<file path="src/rtl/step_cnt_gen_if.sv">
// Control/status bundle between the lab top level (switches, buttons) and the
// LED step counter. The master drives the controls; the counter (slave) drives status.
interface step_cnt_gen_if #(
  parameter int CNT_W  = 33,
  parameter int STEP_W = 7,
  parameter int LED_W  = 8
);
  logic              en;
  logic              start;
  logic              load;
  logic [CNT_W-1:0]  load_val;
  logic              dir;
  logic [1:0]        mode;
  logic [STEP_W-1:0] cnt_step;
  logic [CNT_W-1:0]  cnt;
  logic [LED_W-1:0]  led;
  logic              busy;
  logic              tc;
  logic              done;

  // Level-sampled controls, no valid/ready: every input is consumed on each rising edge.
  modport master (
    output en, start, load, load_val, dir, mode, cnt_step,
    input  cnt, led, busy, tc, done
  );

  modport slave (
    input  en, start, load, load_val, dir, mode, cnt_step,
    output cnt, led, busy, tc, done
  );
endinterface

</file>
<file path="src/rtl/step_cnt_gen.sv">
// Parametrised up/down step counter for the LED bank: wrap, saturate and
// one-shot reload end-of-range modes, run control FSM, tc/done pulses.
module step_cnt_gen #(
  parameter int               CNT_W  = 33,
  parameter int               STEP_W = 7,
  parameter int               LED_W  = 8,
  parameter logic [CNT_W-1:0] INIT   = 33'h1_5555_FFFF
) (
  input  logic        clk,
  input  logic        rst,
  step_cnt_gen_if.slave bus,
  output logic [1:0]  o_dbg_state
);
  localparam int XW = CNT_W + 1;

  typedef enum logic [1:0] {
    S_IDLE = 2'd0,
    S_RUN  = 2'd1,
    S_DONE = 2'd2
  } state_t;

  state_t           r_state, w_state_nxt;
  logic [CNT_W-1:0] r_cnt, w_cnt_nxt;
  logic [CNT_W-1:0] r_reload, w_reload_nxt;
  logic             r_tc, w_tc_nxt;
  logic             r_done, w_done_nxt;

  logic [XW-1:0]    w_inc;
  logic [XW-1:0]    w_cnt_ext;
  logic [XW-1:0]    w_sum;
  logic [XW-1:0]    w_all_ones;
  logic             w_carry;
  logic             w_boundary;

  // Extended arithmetic: bit CNT_W is carry (up) or borrow (down).
  assign w_inc      = XW'(bus.cnt_step) + XW'(1);
  assign w_cnt_ext  = {1'b0, r_cnt};
  assign w_sum      = bus.dir ? (w_cnt_ext - w_inc) : (w_cnt_ext + w_inc);
  assign w_all_ones = {1'b0, {CNT_W{1'b1}}};
  assign w_carry    = w_sum[CNT_W];
  assign w_boundary = bus.dir ? (w_carry || (w_sum == '0))
                              : (w_sum >= w_all_ones);

  always_comb begin
    w_state_nxt  = r_state;
    w_cnt_nxt    = r_cnt;
    w_reload_nxt = r_reload;
    w_tc_nxt     = 1'b0;
    w_done_nxt   = 1'b0;

    if (bus.load) begin
      w_cnt_nxt    = bus.load_val;
      w_reload_nxt = bus.load_val;
      w_state_nxt  = S_IDLE;
    end else if (bus.start && (r_state != S_RUN)) begin
      w_state_nxt = S_RUN;
    end else if ((r_state == S_RUN) && bus.en) begin
      if (!w_boundary) begin
        w_cnt_nxt = w_sum[CNT_W-1:0];
      end else begin
        case (bus.mode)
          2'b01: begin
            w_cnt_nxt   = bus.dir ? '0 : {CNT_W{1'b1}};
            w_tc_nxt    = 1'b1;
            w_state_nxt = S_DONE;
          end
          2'b10: begin
            w_cnt_nxt   = r_reload;
            w_tc_nxt    = 1'b1;
            w_done_nxt  = 1'b1;
            w_state_nxt = S_IDLE;
          end
          default: begin
            // Exact hit on all-ones/zero is not a terminal count in wrap mode.
            w_cnt_nxt = w_sum[CNT_W-1:0];
            w_tc_nxt  = w_carry;
          end
        endcase
      end
    end
  end

  always_ff @(posedge clk) begin
    if (!rst) begin
      r_state  <= S_IDLE;
      r_cnt    <= INIT;
      r_reload <= INIT;
      r_tc     <= 1'b0;
      r_done   <= 1'b0;
    end else begin
      r_state  <= w_state_nxt;
      r_cnt    <= w_cnt_nxt;
      r_reload <= w_reload_nxt;
      r_tc     <= w_tc_nxt;
      r_done   <= w_done_nxt;
    end
  end

  assign bus.cnt     = r_cnt;
  assign bus.led     = r_cnt[CNT_W-1 -: LED_W];
  assign bus.busy    = (r_state == S_RUN);
  assign bus.tc      = r_tc;
  assign bus.done    = r_done;
  assign o_dbg_state = r_state;
endmodule

</file>
<file path="src/flat_wrapper.sv">
// flat-port wrapper written by rule: the top's interface ports become plain ports
module step_cnt_gen_flat 
#(
  parameter int               CNT_W  = 33,
  parameter int               STEP_W = 7,
  parameter int               LED_W  = 8,
  parameter logic [CNT_W-1:0] INIT   = 33'h1_5555_FFFF
)
  (clk, rst, o_dbg_state, bus_en, bus_start, bus_load, bus_load_val, bus_dir, bus_mode, bus_cnt_step, bus_cnt, bus_led, bus_busy, bus_tc, bus_done);
  step_cnt_gen_if #(.CNT_W(CNT_W), .STEP_W(STEP_W), .LED_W(LED_W)) bus_i ();
  input  logic clk;
  input  logic rst;
  output logic [1:0] o_dbg_state;
  input wire logic [$bits(bus_i.en)-1:0] bus_en;
  input wire logic [$bits(bus_i.start)-1:0] bus_start;
  input wire logic [$bits(bus_i.load)-1:0] bus_load;
  input wire logic [$bits(bus_i.load_val)-1:0] bus_load_val;
  input wire logic [$bits(bus_i.dir)-1:0] bus_dir;
  input wire logic [$bits(bus_i.mode)-1:0] bus_mode;
  input wire logic [$bits(bus_i.cnt_step)-1:0] bus_cnt_step;
  output wire logic [$bits(bus_i.cnt)-1:0] bus_cnt;
  output wire logic [$bits(bus_i.led)-1:0] bus_led;
  output wire logic [$bits(bus_i.busy)-1:0] bus_busy;
  output wire logic [$bits(bus_i.tc)-1:0] bus_tc;
  output wire logic [$bits(bus_i.done)-1:0] bus_done;
  assign bus_i.en = bus_en;
  assign bus_i.start = bus_start;
  assign bus_i.load = bus_load;
  assign bus_i.load_val = bus_load_val;
  assign bus_i.dir = bus_dir;
  assign bus_i.mode = bus_mode;
  assign bus_i.cnt_step = bus_cnt_step;
  assign bus_cnt = bus_i.cnt;
  assign bus_led = bus_i.led;
  assign bus_busy = bus_i.busy;
  assign bus_tc = bus_i.tc;
  assign bus_done = bus_i.done;
  step_cnt_gen #(.CNT_W(CNT_W), .STEP_W(STEP_W), .LED_W(LED_W), .INIT(INIT)) u_core (.clk(clk), .rst(rst), .bus(bus_i), .o_dbg_state(o_dbg_state));
endmodule
</file>
<file path="config.mk">
export PLATFORM = asap7
export DESIGN_NAME = step_cnt_gen_flat
export DESIGN_NICKNAME = d
export VERILOG_FILES = /design/src/rtl/step_cnt_gen_if.sv /design/src/rtl/step_cnt_gen.sv /design/src/flat_wrapper.sv
export SDC_FILE = /design/constraint.sdc
export NUM_CORES = 1
export LEC_CHECK = 0
export BUFFER_PORTS_ARGS = -buffer_cell BUFx4_ASAP7_75t_R
export CORE_ASPECT_RATIO = 0.6
export CORE_MARGIN = 1
export CORE_UTILIZATION = 55
export CORNER = BC
export DETAILED_ROUTE_END_ITERATION = 8
export PLACE_DENSITY = 0.84
export SLEW_MARGIN = 20
export SYNTH_ARGS = -nofsm -noshare
export SYNTH_HDL_FRONTEND = slang
export SYNTH_SLANG_ARGS = --single-unit
</file>
<file path="constraint.sdc">
# times in ps, capacitances in fF
create_clock -name clk -period 1110 [get_ports clk]
set_clock_uncertainty 10 [all_clocks]
set_input_delay 55.5 -clock clk [delete_from_list [all_inputs] [get_ports clk]]
set_output_delay 55.5 -clock clk [all_outputs]
set_load 0.5 [all_outputs]
</file>
==> qor.csv, run 1 <==
metric,value,unit
register area share after synthesis,0.175,
Peak Freq,1550,MHz
Util after Layout,0.594,
core area,207,sq um
GRT Residual Overflow,0,
CP startpoint,bus_dir,
routed vias,9887,
worst path cell trace,BUFx4 > INVx1 > BUFx3 > OR3x1 > AND2x2 > FAx1 > INVx1 > OR4x1 > OA211x2 > OA21x2 > OR4x2 > AND2x2 > OA211x2 > XOR2x2 > AND5x1 > AND5x1 > AO21x2 > OA21x2 > NAND2x2 > AO32x1 > AO222x2,
Ports,94,
Critical R2R Launch,u_core.bus.cnt[12],
CP Data Required Time,1145,ps
Min-Delay Startpoint,bus_load_val[1],
Starting Density,0.561,
drt total wl,2960,um
Std-Cell Rows,41,
WS Path Type,in -> reg,
PD cells,2840,nW/um^2
nets,1082,
vias in the first global route,8322,
worst setup margin,466,ps
Layout fillers,1101,
Syn Std Cell Area,116,sq um
Reg-to-Reg End,u_core.bus.cnt[23],
Setup-failing EPs final,0,
post-DP HPWL,2270,um
Avg WL per Cell,2.64,um
Synth Register Bits,70,
clock sink total,70,
cts hold-fix bufs,0,
total negative slack,0,ps
Initial DRC Count,367,
RePlAce Congestion,0.669,
H-tree depth,3,
Final Hold Fails,0,
largest net degree at the start of global routing,72,
crit path max fanout,42,
antenna cells,0,
hold path cells,2,
Post-synth ARST share,0,
Worst slew margin,0.247,
Worst-path clk slew,17,ps
top_reg_cell synth,DFFHQNx1,
dpl ws,425,ps
DRC viols,0,
Pre-antenna DRT Iters,4,
cts repair resizes,0,
Register-to-Register Path Depth,15,
CTS root buffer,BUFx4,
first-pass GRT wire length,4480,um
Synthesis Warnings,1,
Yosys cell types,49,
port bufs,93,
CP Launch Type,primary input,
Tcrit/Tclk final,0.580,
Setup crit end kind,register,
Slew Limit Fails,0,
status,"finished, final reports clean",
share of post-route cells with drive strength above 1,0.366,
syn avg cell area,0.114,sq um
WHS Endpoint,u_core.bus.cnt[1],
total CTS buffers,9,
antenna-violating nets left,0,
flop2flop setup slack,553,ps
clock insertion delay at the later pin of the skew report,48,ps
setup fix buffers added after clock tree synthesis,0,
Max Cap Viol,0,
Tmin final,644,ps
Multi-input gate area,84.6,sq um
worst vdd ir,0.00103,V
Die Height,13.3,um
arrival time at the worst endpoint,679,ps
Area growth syn-to-layout,5.84,%
CP max stage delay,56,ps
Max Root-Sink Buffers,2,
register area,20.4,sq um
RSZ-0062 raised after global routing,no,
DIE AREA,276,sq um
critical path's slowest cell,OA21x2,
Syn Inst Count,1018,
final hold slack,20.4,ps
Hold WC Path Type,in -> reg,
post-synthesis net count,1067,
Tot GR Track Use,0.127,
CTS tree,done,
Leak Pwr,82.0,nW
via density per instance,8.83,
Slew @ Worst Pin,241,ps
die width,20.8,um
## synth_stat cells (14+ instances only)
library cell / number / area [sq um]
AO21x1: 89 / 7.79
INVx1: 89 / 3.89
NAND2x1: 75 / 6.56
BUFx2: 72 / 5.25
DFFHQNx1: 70 / 20.4
NOR2x1: 62 / 5.42
OA21x2: 61 / 6.23
AND2x2: 47 / 4.11
AND3x1: 42 / 3.67
XNOR2x2: 42 / 6.74
OAI21x1: 37 / 4.32
AOI21x1: 34 / 3.97
AND4x1: 33 / 3.37
XOR2x2: 27 / 4.33
OA211x2: 26 / 3.03
OR2x2: 26 / 2.27
AO221x1: 24 / 3.50
OR3x1: 21 / 1.84
OA22x2: 15 / 2.19
AND5x1: 14 / 1.63
## power breakdown
| part | switching (mW) | leakage, nW | internal [mW] | total (mW) |
|---|---|---|---|---|
| registers | 0.0123 | 9.92 | 0.101 | 0.113 |
| logic | 0.0741 | 70.3 | 0.0775 | 0.152 |
| clock network | 0.0359 | 1.82 | 0.0482 | 0.0841 |
## layer usage
metal / track usage / vias up / wire (um)
M3: 0.203 / 1021 / 1170
M6: 0.00222 / 0 / 9
M4: 0.0680 / 69 / 592
M5: 0.0191 / 11 / 48
M7: 0 / - / 0
M2: 0.335 / 5172 / 1140
M1: - / 3614 / -
## cell type report
cell class                 count  area share
clock buffer                  15      0.0169
clock inverter                 1    0.000592
inverter                      89      0.0317
multi-input combinational    768       0.687
sequential                    70       0.166
tap                           82      0.0194
timing repair buffer          95      0.0785
## cells in the final DEF (no fill, tap or decap), types with 5 or more instances in the layout
master,netlist,routed
XNOR2x2,42,42
NOR3x1,10,10
NAND3x1,6,6
OR3x1,21,21
AOI211x1,7,7
AO21x2,6,6
OR5x1,5,5
NOR2x1,62,62
AO221x1,24,24
XOR2x2,27,27
OA21x2,61,61
AND2x2,47,47
INVx1,89,88
AOI221x1,5,5
AOI21x1,34,34
BUFx4,0,102
OA22x2,15,15
NAND2x1,75,75
AND4x1,33,33
OR2x2,26,26
OAI21x1,37,37
AO21x1,89,89
DFFHQNx1,70,70
OA211x2,26,26
AND5x1,14,14
OR4x1,12,12
AO32x1,12,12
AND3x1,42,42
## worst max-delay path by stage
stage / end / depth (start not counted)
CTS: u_core.bus.cnt[18] / 21
detailed placement: u_core.bus.cnt[26] / 21
global placement: u_core.bus.cnt[26] / 21
finish: u_core.bus.cnt[23] / 21
global route: u_core.bus.cnt[23] / 21
floorplan: u_core.bus.cnt[20] / 21
## kinds of logic after synthesis
kind of cell,synth area share
AO/OA/AOI/OAI,0.328
buffers and inverters,0.0974
adder cells (fa/ha/maj),0.00288
flip-flops,0.175
AND/OR/NAND/NOR,0.294
XOR/XNOR,0.103
## per-stage QoR
step                      area (sq um)  power [mW]  std cells
final                              123       0.349       1120
after global routing               123       0.357       1120
after CTS                          123       0.347       1120
after detailed placement           121       0.265       1104
after global placement             121       0.264       1104
after floorplan                    116       0.242       1018
## flip-flops by register name, summed over array words and instances (netlist names)
name                flops
u_core.bus.cnt         33
u_core.bus.done         1
u_core.bus.tc           1
u_core.o_dbg_state      2
u_core.r_reload        33
## critical path: cells and delay by family
family / cells / cell delay [ps]
AND/OR/NAND/NOR: 8 / 227
AO/OA/AOI/OAI: 7 / 208
XOR/XNOR: 1 / 25
adder cells (fa/ha/maj): 1 / 28
buffers and inverters: 4 / 88
No activity file was read; power rests on OpenSTA's default activity.
==> run 2: changes to the inputs <==
- clock period: 1110 -> 640 ps (I/O delays scaled with it)
==> run 2 against run 1 <==
  * Via count up 2.1%
  * Final cell count is 0.89% higher
  * Worst hold slack got worse by 19 ps
==> qor.csv, run 2 (same netlist as run 1, synthesis figures left out) <==
metric,value,unit,change
CP max stage delay,51,ps,was 56 ps
routed vias,10100,,"was 9,887"
DRC viols,0,,unchanged
drt total wl,2980,um,was 2960 um
DIE AREA,276,sq um,unchanged
Slew @ Worst Pin,196,ps,was 241 ps
arrival time at the worst endpoint,571,ps,was 679 ps
Avg WL per Cell,2.64,um,about the same
share of post-route cells with drive strength above 1,0.372,,was 0.366
Pre-antenna DRT Iters,4,,unchanged
Util after Layout,0.597,,was 0.594
Area growth syn-to-layout,6.54,%,was 5.84%
CP Launch Type,register,,was primary input
RSZ-0062 raised after global routing,no,,unchanged
Setup crit end kind,register,,unchanged
critical path's slowest cell,OA21x2,,unchanged
Tot GR Track Use,0.128,,was 0.127
crit path max fanout,31,,was 42
total CTS buffers,9,,unchanged
worst path cell trace,AND2x2 > FAx1 > INVx1 > OR4x1 > OA211x2 > OA21x2 > OR4x2 > AND2x2 > OA211x2 > XOR2x2 > AND5x1 > AND5x1 > AO21x2 > OA21x2 > BUFx3 > AND3x1 > OA21x2 > OA22x2,,was BUFx4 > INVx1 > BUFx3 > OR3x1 > AND2x2 > FAx1 > INVx1 > OR4x1 > OA211x2 > OA21x2 > OR4x2 > AND2x2 > OA211x2 > XOR2x2 > AND5x1 > AND5x1 > AO21x2 > OA21x2 > NAND2x2 > AO32x1 > AO222x2
Initial DRC Count,375,,was 367
Starting Density,0.561,,unchanged
port bufs,93,,unchanged
cell family with most CP delay,simple AND/OR/NAND/NOR gates,,unchanged
Setup-failing EPs final,0,,unchanged
CTS tree,done,,unchanged
H-tree depth,3,,unchanged
Worst-path clk slew,18,ps,was 17 ps
CP Data Required Time,670,ps,was 1145 ps
"Power, Total",0.602,mW,was 0.349 mW
clock insertion delay at the later pin of the skew report,49,ps,was 48 ps
total negative slack,0,ps,unchanged
CTS root buffer,BUFx4,,unchanged
post-DP HPWL,2260,um,was 2270 um
via density per instance,8.94,,was 8.83
RePlAce Congestion,0.642,,was 0.669
antenna-violating nets left,0,,unchanged
design area,124,sq um,was 123 sq um
Hold WC Path Type,in -> reg,,unchanged
"commonest non-fill, non-tap cell in the layout",BUFx4,,unchanged
status,"finished, final reports clean",,unchanged
WS Path Type,reg -> reg,,was in -> reg
Slew Limit Fails,0,,unchanged
"most used cell, CP",OA21x2,,
vias in the first global route,8417,,"was 8,322"
Tcrit/Tclk final,0.845,,
Ports,94,,unchanged
clock sink total,70,,unchanged
worst setup margin,99.1,ps,was 466 ps
WP buf/inv,2,,was 4
most frequent cells in the layout,"BUFx4, AO21x1, INVx1, NAND2x1, DFFHQNx1",,unchanged
largest net degree at the start of global routing,82,,was 72
Peak Freq,1850,MHz,
GRT Residual Overflow,0,,unchanged
antenna cells,0,,unchanged
Std-Cell Rows,41,,unchanged
PD cells,4850,nW/um^2,was 2840 nW/um^2
Final Hold Fails,0,,unchanged
Max Cap Viol,0,,unchanged
die width,20.8,um,unchanged
Die Height,13.3,um,unchanged
core area,207,sq um,unchanged
nets,1093,,"was 1,082"
Worst slew margin,0.389,,was 0.247
setup fix buffers added after clock tree synthesis,0,,unchanged
worst vdd ir,0.00223,V,was 0.00103 V
final cell count without fillers,1130,,"was 1,120"
dpl ws,57.4,ps,was 425 ps
Placed Area,121,sq um,about the same
Tmin final,541,ps,
first-pass GRT wire length,4510,um,was 4480 um
Max Root-Sink Buffers,2,,unchanged
Leak Pwr,82.5,nW,was 82.0 nW
final hold slack,1.53,ps,was 20.4 ps
dpl cells,1106,,"was 1,104"
==> run 2: timing repair <==
item | 4_1_cts | 5_1_grt
gates resized for setup | 0 | 0
endpoints found under the setup margin | 0 | 0
hold buffers | 7 | 2
hold endpoints to repair | 7 | 2
==> run 2: worst paths after layout <==
check                 startpoint  slack, ps  cells after the start                  end
min reg2reg  u_core.r_reload[20]         35                      2  u_core.r_reload[20]
max            u_core.bus.cnt[0]         99                     18   u_core.bus.cnt[12]
min             bus_load_val[26]          2                      4  u_core.r_reload[26]
max reg2reg    u_core.bus.cnt[0]         99                     18   u_core.bus.cnt[12]
==> run 2: tightest hold or removal path: stages <==
cell and delay (ps):
BUFx4 16, NOR2x1 9, AO21x1 12, NAND2x1 5
==> run 2: final cells by class <==
class	count	area, sq um
Multi-Input combinational cell	768	84.6
Fill cell	1076	83.5
Timing Repair Buffer	106	10.6
Sequential cell	70	20.4
Clock buffer	14	2.01
Tap cell	82	2.39
Clock inverter	1	0.0729
Inverter	89	3.91
==> run 2: report_power, final <==
part	total (mW)	switching [mW]	internal [mW]
logic	0.264	0.129	0.135
clock network	0.142	0.0602	0.0816
registers	0.196	0.0212	0.175
total	0.602	0.210	0.392
==> run 2: layer usage <==
layer	routed length, um	vias up	GRT usage
M1	-	3636	-
M2	1140	5288	0.346
M3	1200	1085	0.210
M4	586	85	0.0592
M5	51	4	0.0169
M6	4	0	0
M7	0	-	0
==> run 3: changes to the inputs <==
- ABC_AREA: default -> 1
- clock period: 640 -> 530 ps (I/O delays scaled with it)
==> run 3 against run 2 <==
  * First-iteration DRC count fell by 53%
  * Total power rose by 56%
  * Clock power rose by 11%
  * Setup slack got worse by 57 ps
  * Sequential power rose by 21%
  * Critical path depth rose by 4
  * Sequential share of layout area fell by 1.3 points
  * Synthesized cell count rose by 9.4%
  * Worst hold slack improved by 2.5 ps
  * Core utilization rose by 2.1 points
  * Final cell count rose by 14%
  * Critical path type is now in -> reg
  * Critical endpoint unchanged
==> qor.csv, run 3 <==
metric,value,unit,change
status,"finished, final reports clean",,unchanged
worst setup margin,42.1,ps,was 99.1 ps
critical path's slowest cell,AOI21x1,,was OA21x2
Setup crit end kind,register,,unchanged
"Power, Total",0.938,mW,was 0.602 mW
Pre-antenna DRT Iters,6,,was 4
RePlAce Congestion,0.644,,was 0.642
RSZ-0062 raised after global routing,no,,unchanged
Starting Density,0.562,,was 0.561
vias in the first global route,8804,,"was 8,417"
Worst slew margin,0.258,,was 0.389
compound-gate portion of the synthesized area,0.363,,was 0.328
CTS tree,done,,unchanged
design area,135,sq um,was 124 sq um
most frequent cell after synthesis,INVx1,,
crit path max fanout,34,,was 31
dpl cells,1240,,"was 1,106"
Syn Inst Count,1114,,"was 1,018"
Placed Area,130,sq um,was 121 sq um
nets,1252,,"was 1,093"
worst path cell trace,BUFx4 > INVx4 > AOI21x1 > NAND2x1 > AOI21x1 > NOR2x2 > NAND2x1 > OAI21x1 > AOI21x1 > INVx1 > NAND2x1 > NAND2x1 > AO21x1 > XOR2x2 > NOR3x1 > NAND2x1 > NOR2x1 > AOI21x1 > NOR2x2 > NAND2x1 > AOI21x1 > OAI21x1,,was AND2x2 > FAx1 > INVx1 > OR4x1 > OA211x2 > OA21x2 > OR4x2 > AND2x2 > OA211x2 > XOR2x2 > AND5x1 > AND5x1 > AO21x2 > OA21x2 > BUFx3 > AND3x1 > OA21x2 > OA22x2
total CTS buffers,9,,unchanged
Avg WL per Cell,2.31,um,was 2.64 um
synth top area cells,"DFFHQNx1, OAI21x1, AOI21x1",,"was DFFHQNx1, AO21x1, XNOR2x2"
via density per instance,7.73,,was 8.94
cell family with most CP delay,simple AND/OR/NAND/NOR gates,,unchanged
Hold WC Path Type,in -> reg,,unchanged
share of the synthesized area in the top cell type,0.167,,was 0.175
first-pass GRT wire length,4580,um,was 4510 um
antenna-violating nets left,0,,unchanged
"most used cell, CP",NAND2x1,,was OA21x2
GRT Residual Overflow,0,,unchanged
worst vdd ir,0.00279,V,was 0.00223 V
register area,20.4,sq um,unchanged
Die Height,13.5,um,was 13.3 um
Layout fillers,1110,,"was 1,076"
PD cells,6970,nW/um^2,was 4850 nW/um^2
routed vias,9989,,"was 10,100"
dpl ws,12.8,ps,was 57.4 ps
Peak Freq,2050,MHz,
register area share after synthesis,0.167,,was 0.175
Setup-failing EPs final,0,,unchanged
arrival time at the worst endpoint,513,ps,was 571 ps
largest net degree at the start of global routing,91,,was 82
clock sink total,70,,unchanged
CTS root buffer,BUFx4,,unchanged
"commonest non-fill, non-tap cell in the layout",INVx1,,was BUFx4
share of post-route cells with drive strength above 1,0.334,,was 0.372
core area,217,sq um,was 207 sq um
Tmin final,488,ps,
flop2flop setup slack,68,ps,was 99 ps
post-DP HPWL,2390,um,was 2260 um
Worst-path clk slew,18,ps,about the same
Initial DRC Count,175,,was 375
Syn Std Cell Area,122,sq um,was 116 sq um
M2 WL,1210,um,was 1140 um
Multi-input gate area,88.9,sq um,was 84.6 sq um
leading area contributor after synthesis,DFFHQNx1,,unchanged
CP Launch Type,primary input,,was register
CP Data Required Time,555,ps,was 670 ps
total negative slack,0,ps,unchanged
Max Root-Sink Buffers,2,,unchanged
antenna cells,0,,unchanged
Yosys cell types,32,,was 49
Util after Layout,0.619,,was 0.597
Slew Limit Fails,0,,unchanged
WS Path Type,in -> reg,,was reg -> reg
DIE AREA,288,sq um,was 276 sq um
top_reg_cell synth,DFFHQNx1,,unchanged
Slew @ Worst Pin,237,ps,was 196 ps
post-synthesis simple-gate area fraction,0.286,,was 0.294
CP max stage delay,38,ps,was 51 ps
xor-xnor portion of the synthesized cell area,0.0761,,was 0.103
drt total wl,2990,um,was 2980 um
die width,21.2,um,was 20.8 um
Ports,94,,unchanged
DRC viols,0,,unchanged
port bufs,93,,unchanged
Final Hold Fails,0,,unchanged
Synth Register Bits,70,,unchanged
Max Cap Viol,0,,unchanged
Post-synth ARST share,0,,unchanged
Area growth syn-to-layout,10.1,%,was 6.54%
Routed M3 length,1220,um,was 1200 um
final hold slack,4.05,ps,was 1.53 ps
most frequent cells after synthesis,"INVx1, OAI21x1, AOI21x1",,"was AO21x1, INVx1, NAND2x1"
Tot GR Track Use,0.125,,was 0.128
clock insertion delay at the later pin of the skew report,50,ps,was 49 ps
Std-Cell Rows,42,,was 41
H-tree depth,3,,unchanged
final cell count without fillers,1292,,"was 1,130"
WP buf/inv,3,,was 2
post-synthesis net count,1163,,"was 1,067"
adder-cell share of the synthesized area,0.00167,,was 0.00288
syn avg cell area,0.110,sq um,was 0.114 sq um
M4 wire length,503,um,was 586 um
most frequent cells in the layout,"INVx1, OAI21x1, AOI21x1, BUFx4, AND2x2",,"was BUFx4, AO21x1, INVx1, NAND2x1, DFFHQNx1"
largest family of logic cells by synthesized area,compound AO/OA/AOI/OAI gates,,unchanged
Leak Pwr,82.6,nW,was 82.5 nW
setup fix buffers added after clock tree synthesis,0,,unchanged
Tcrit/Tclk final,0.921,,
Synthesis Warnings,1,,unchanged
run 3: cell types whose count changed in the layout (fill, tap and decap cells not counted), moves of 21 or more:
cell | before | now
INVx1 | 88 | 173
OAI21x1 | 37 | 111
AOI21x1 | 34 | 105
AND2x2 | 47 | 97
NAND3x1 | 6 | 44
AND3x1 | 42 | 8
AND4x1 | 33 | 2
BUFx2 | 10 | 37
OR2x2 | 26 | 0
OA211x2 | 26 | 5
OR3x1 | 21 | 0
run 3: layer usage:
layer	vias up	share of wire	track usage
M1	3803	-	-
M5	2	0.017	0.0185
M4	75	0.17	0.0494
M7	-	0	0
M6	0	0.00033	0
M2	5254	0.41	0.328
M3	855	0.41	0.215
run 3: report_power, final:
part | total, mW | internal (mW) | switching [mW] | leakage, nW
combinational | 0.544 | 0.230 | 0.314 | 71.0
sequential | 0.238 | 0.217 | 0.0211 | 10.1
clock | 0.157 | 0.0769 | 0.0797 | 1.50
run 3: area by class of cell:
cell class,instances,share of cell area
flip-flops and latches,70,0.152
multi-input cells,804,0.661
repair buffers,138,0.0959
clock buffers,13,0.0117
inverters,180,0.0596
well taps,84,0.0182
clock inverters,3,0.00217
run 3: path summary, 6_finish.rpt:
check                           start                  end  depth (start not counted)
setup reg to reg    u_core.bus.cnt[0]   u_core.bus.cnt[12]                         19
hold reg to reg   u_core.r_reload[19]  u_core.r_reload[19]                          1
hold / removal       bus_load_val[21]   u_core.bus.cnt[21]                          4
setup / recovery              bus_dir   u_core.bus.cnt[12]                         22
run 3: repair_timing:
item | 4_1_cts | 5_1_grt
gates resized for setup | 0 | 0
setup endpoints to repair | 0 | 0
hold endpoints to repair | 59 | 0
hold buffers | 36 | 0
run 3: cell families (layout without fill, tap and decap cells):
group / count (synthesis) / in the layout
AO/OA/AOI/OAI: 404 / 404
XOR/XNOR: 58 / 58
adder cells (fa/ha/maj): 1 / 1
buffers and inverters: 240 / 334
flip-flops: 70 / 70
AND/OR/NAND/NOR: 341 / 341
run 3: worst register-to-register path: stages, from the launching register on:
cell and delay (ps):
DFFHQNx1 46, INVx1 12, NOR2x1 19, FAx1 32, NAND2x1 20, OAI21x1 22, AOI21x1 23, INVx1 10
NAND2x1 16, NAND2x1 16, AO21x1 26, XOR2x2 36, NOR3x1 19, NAND2x1 15, NOR2x1 10, AOI21x1 15
NOR2x2 38, NAND2x1 41, AOI21x1 12, OAI21x1 10
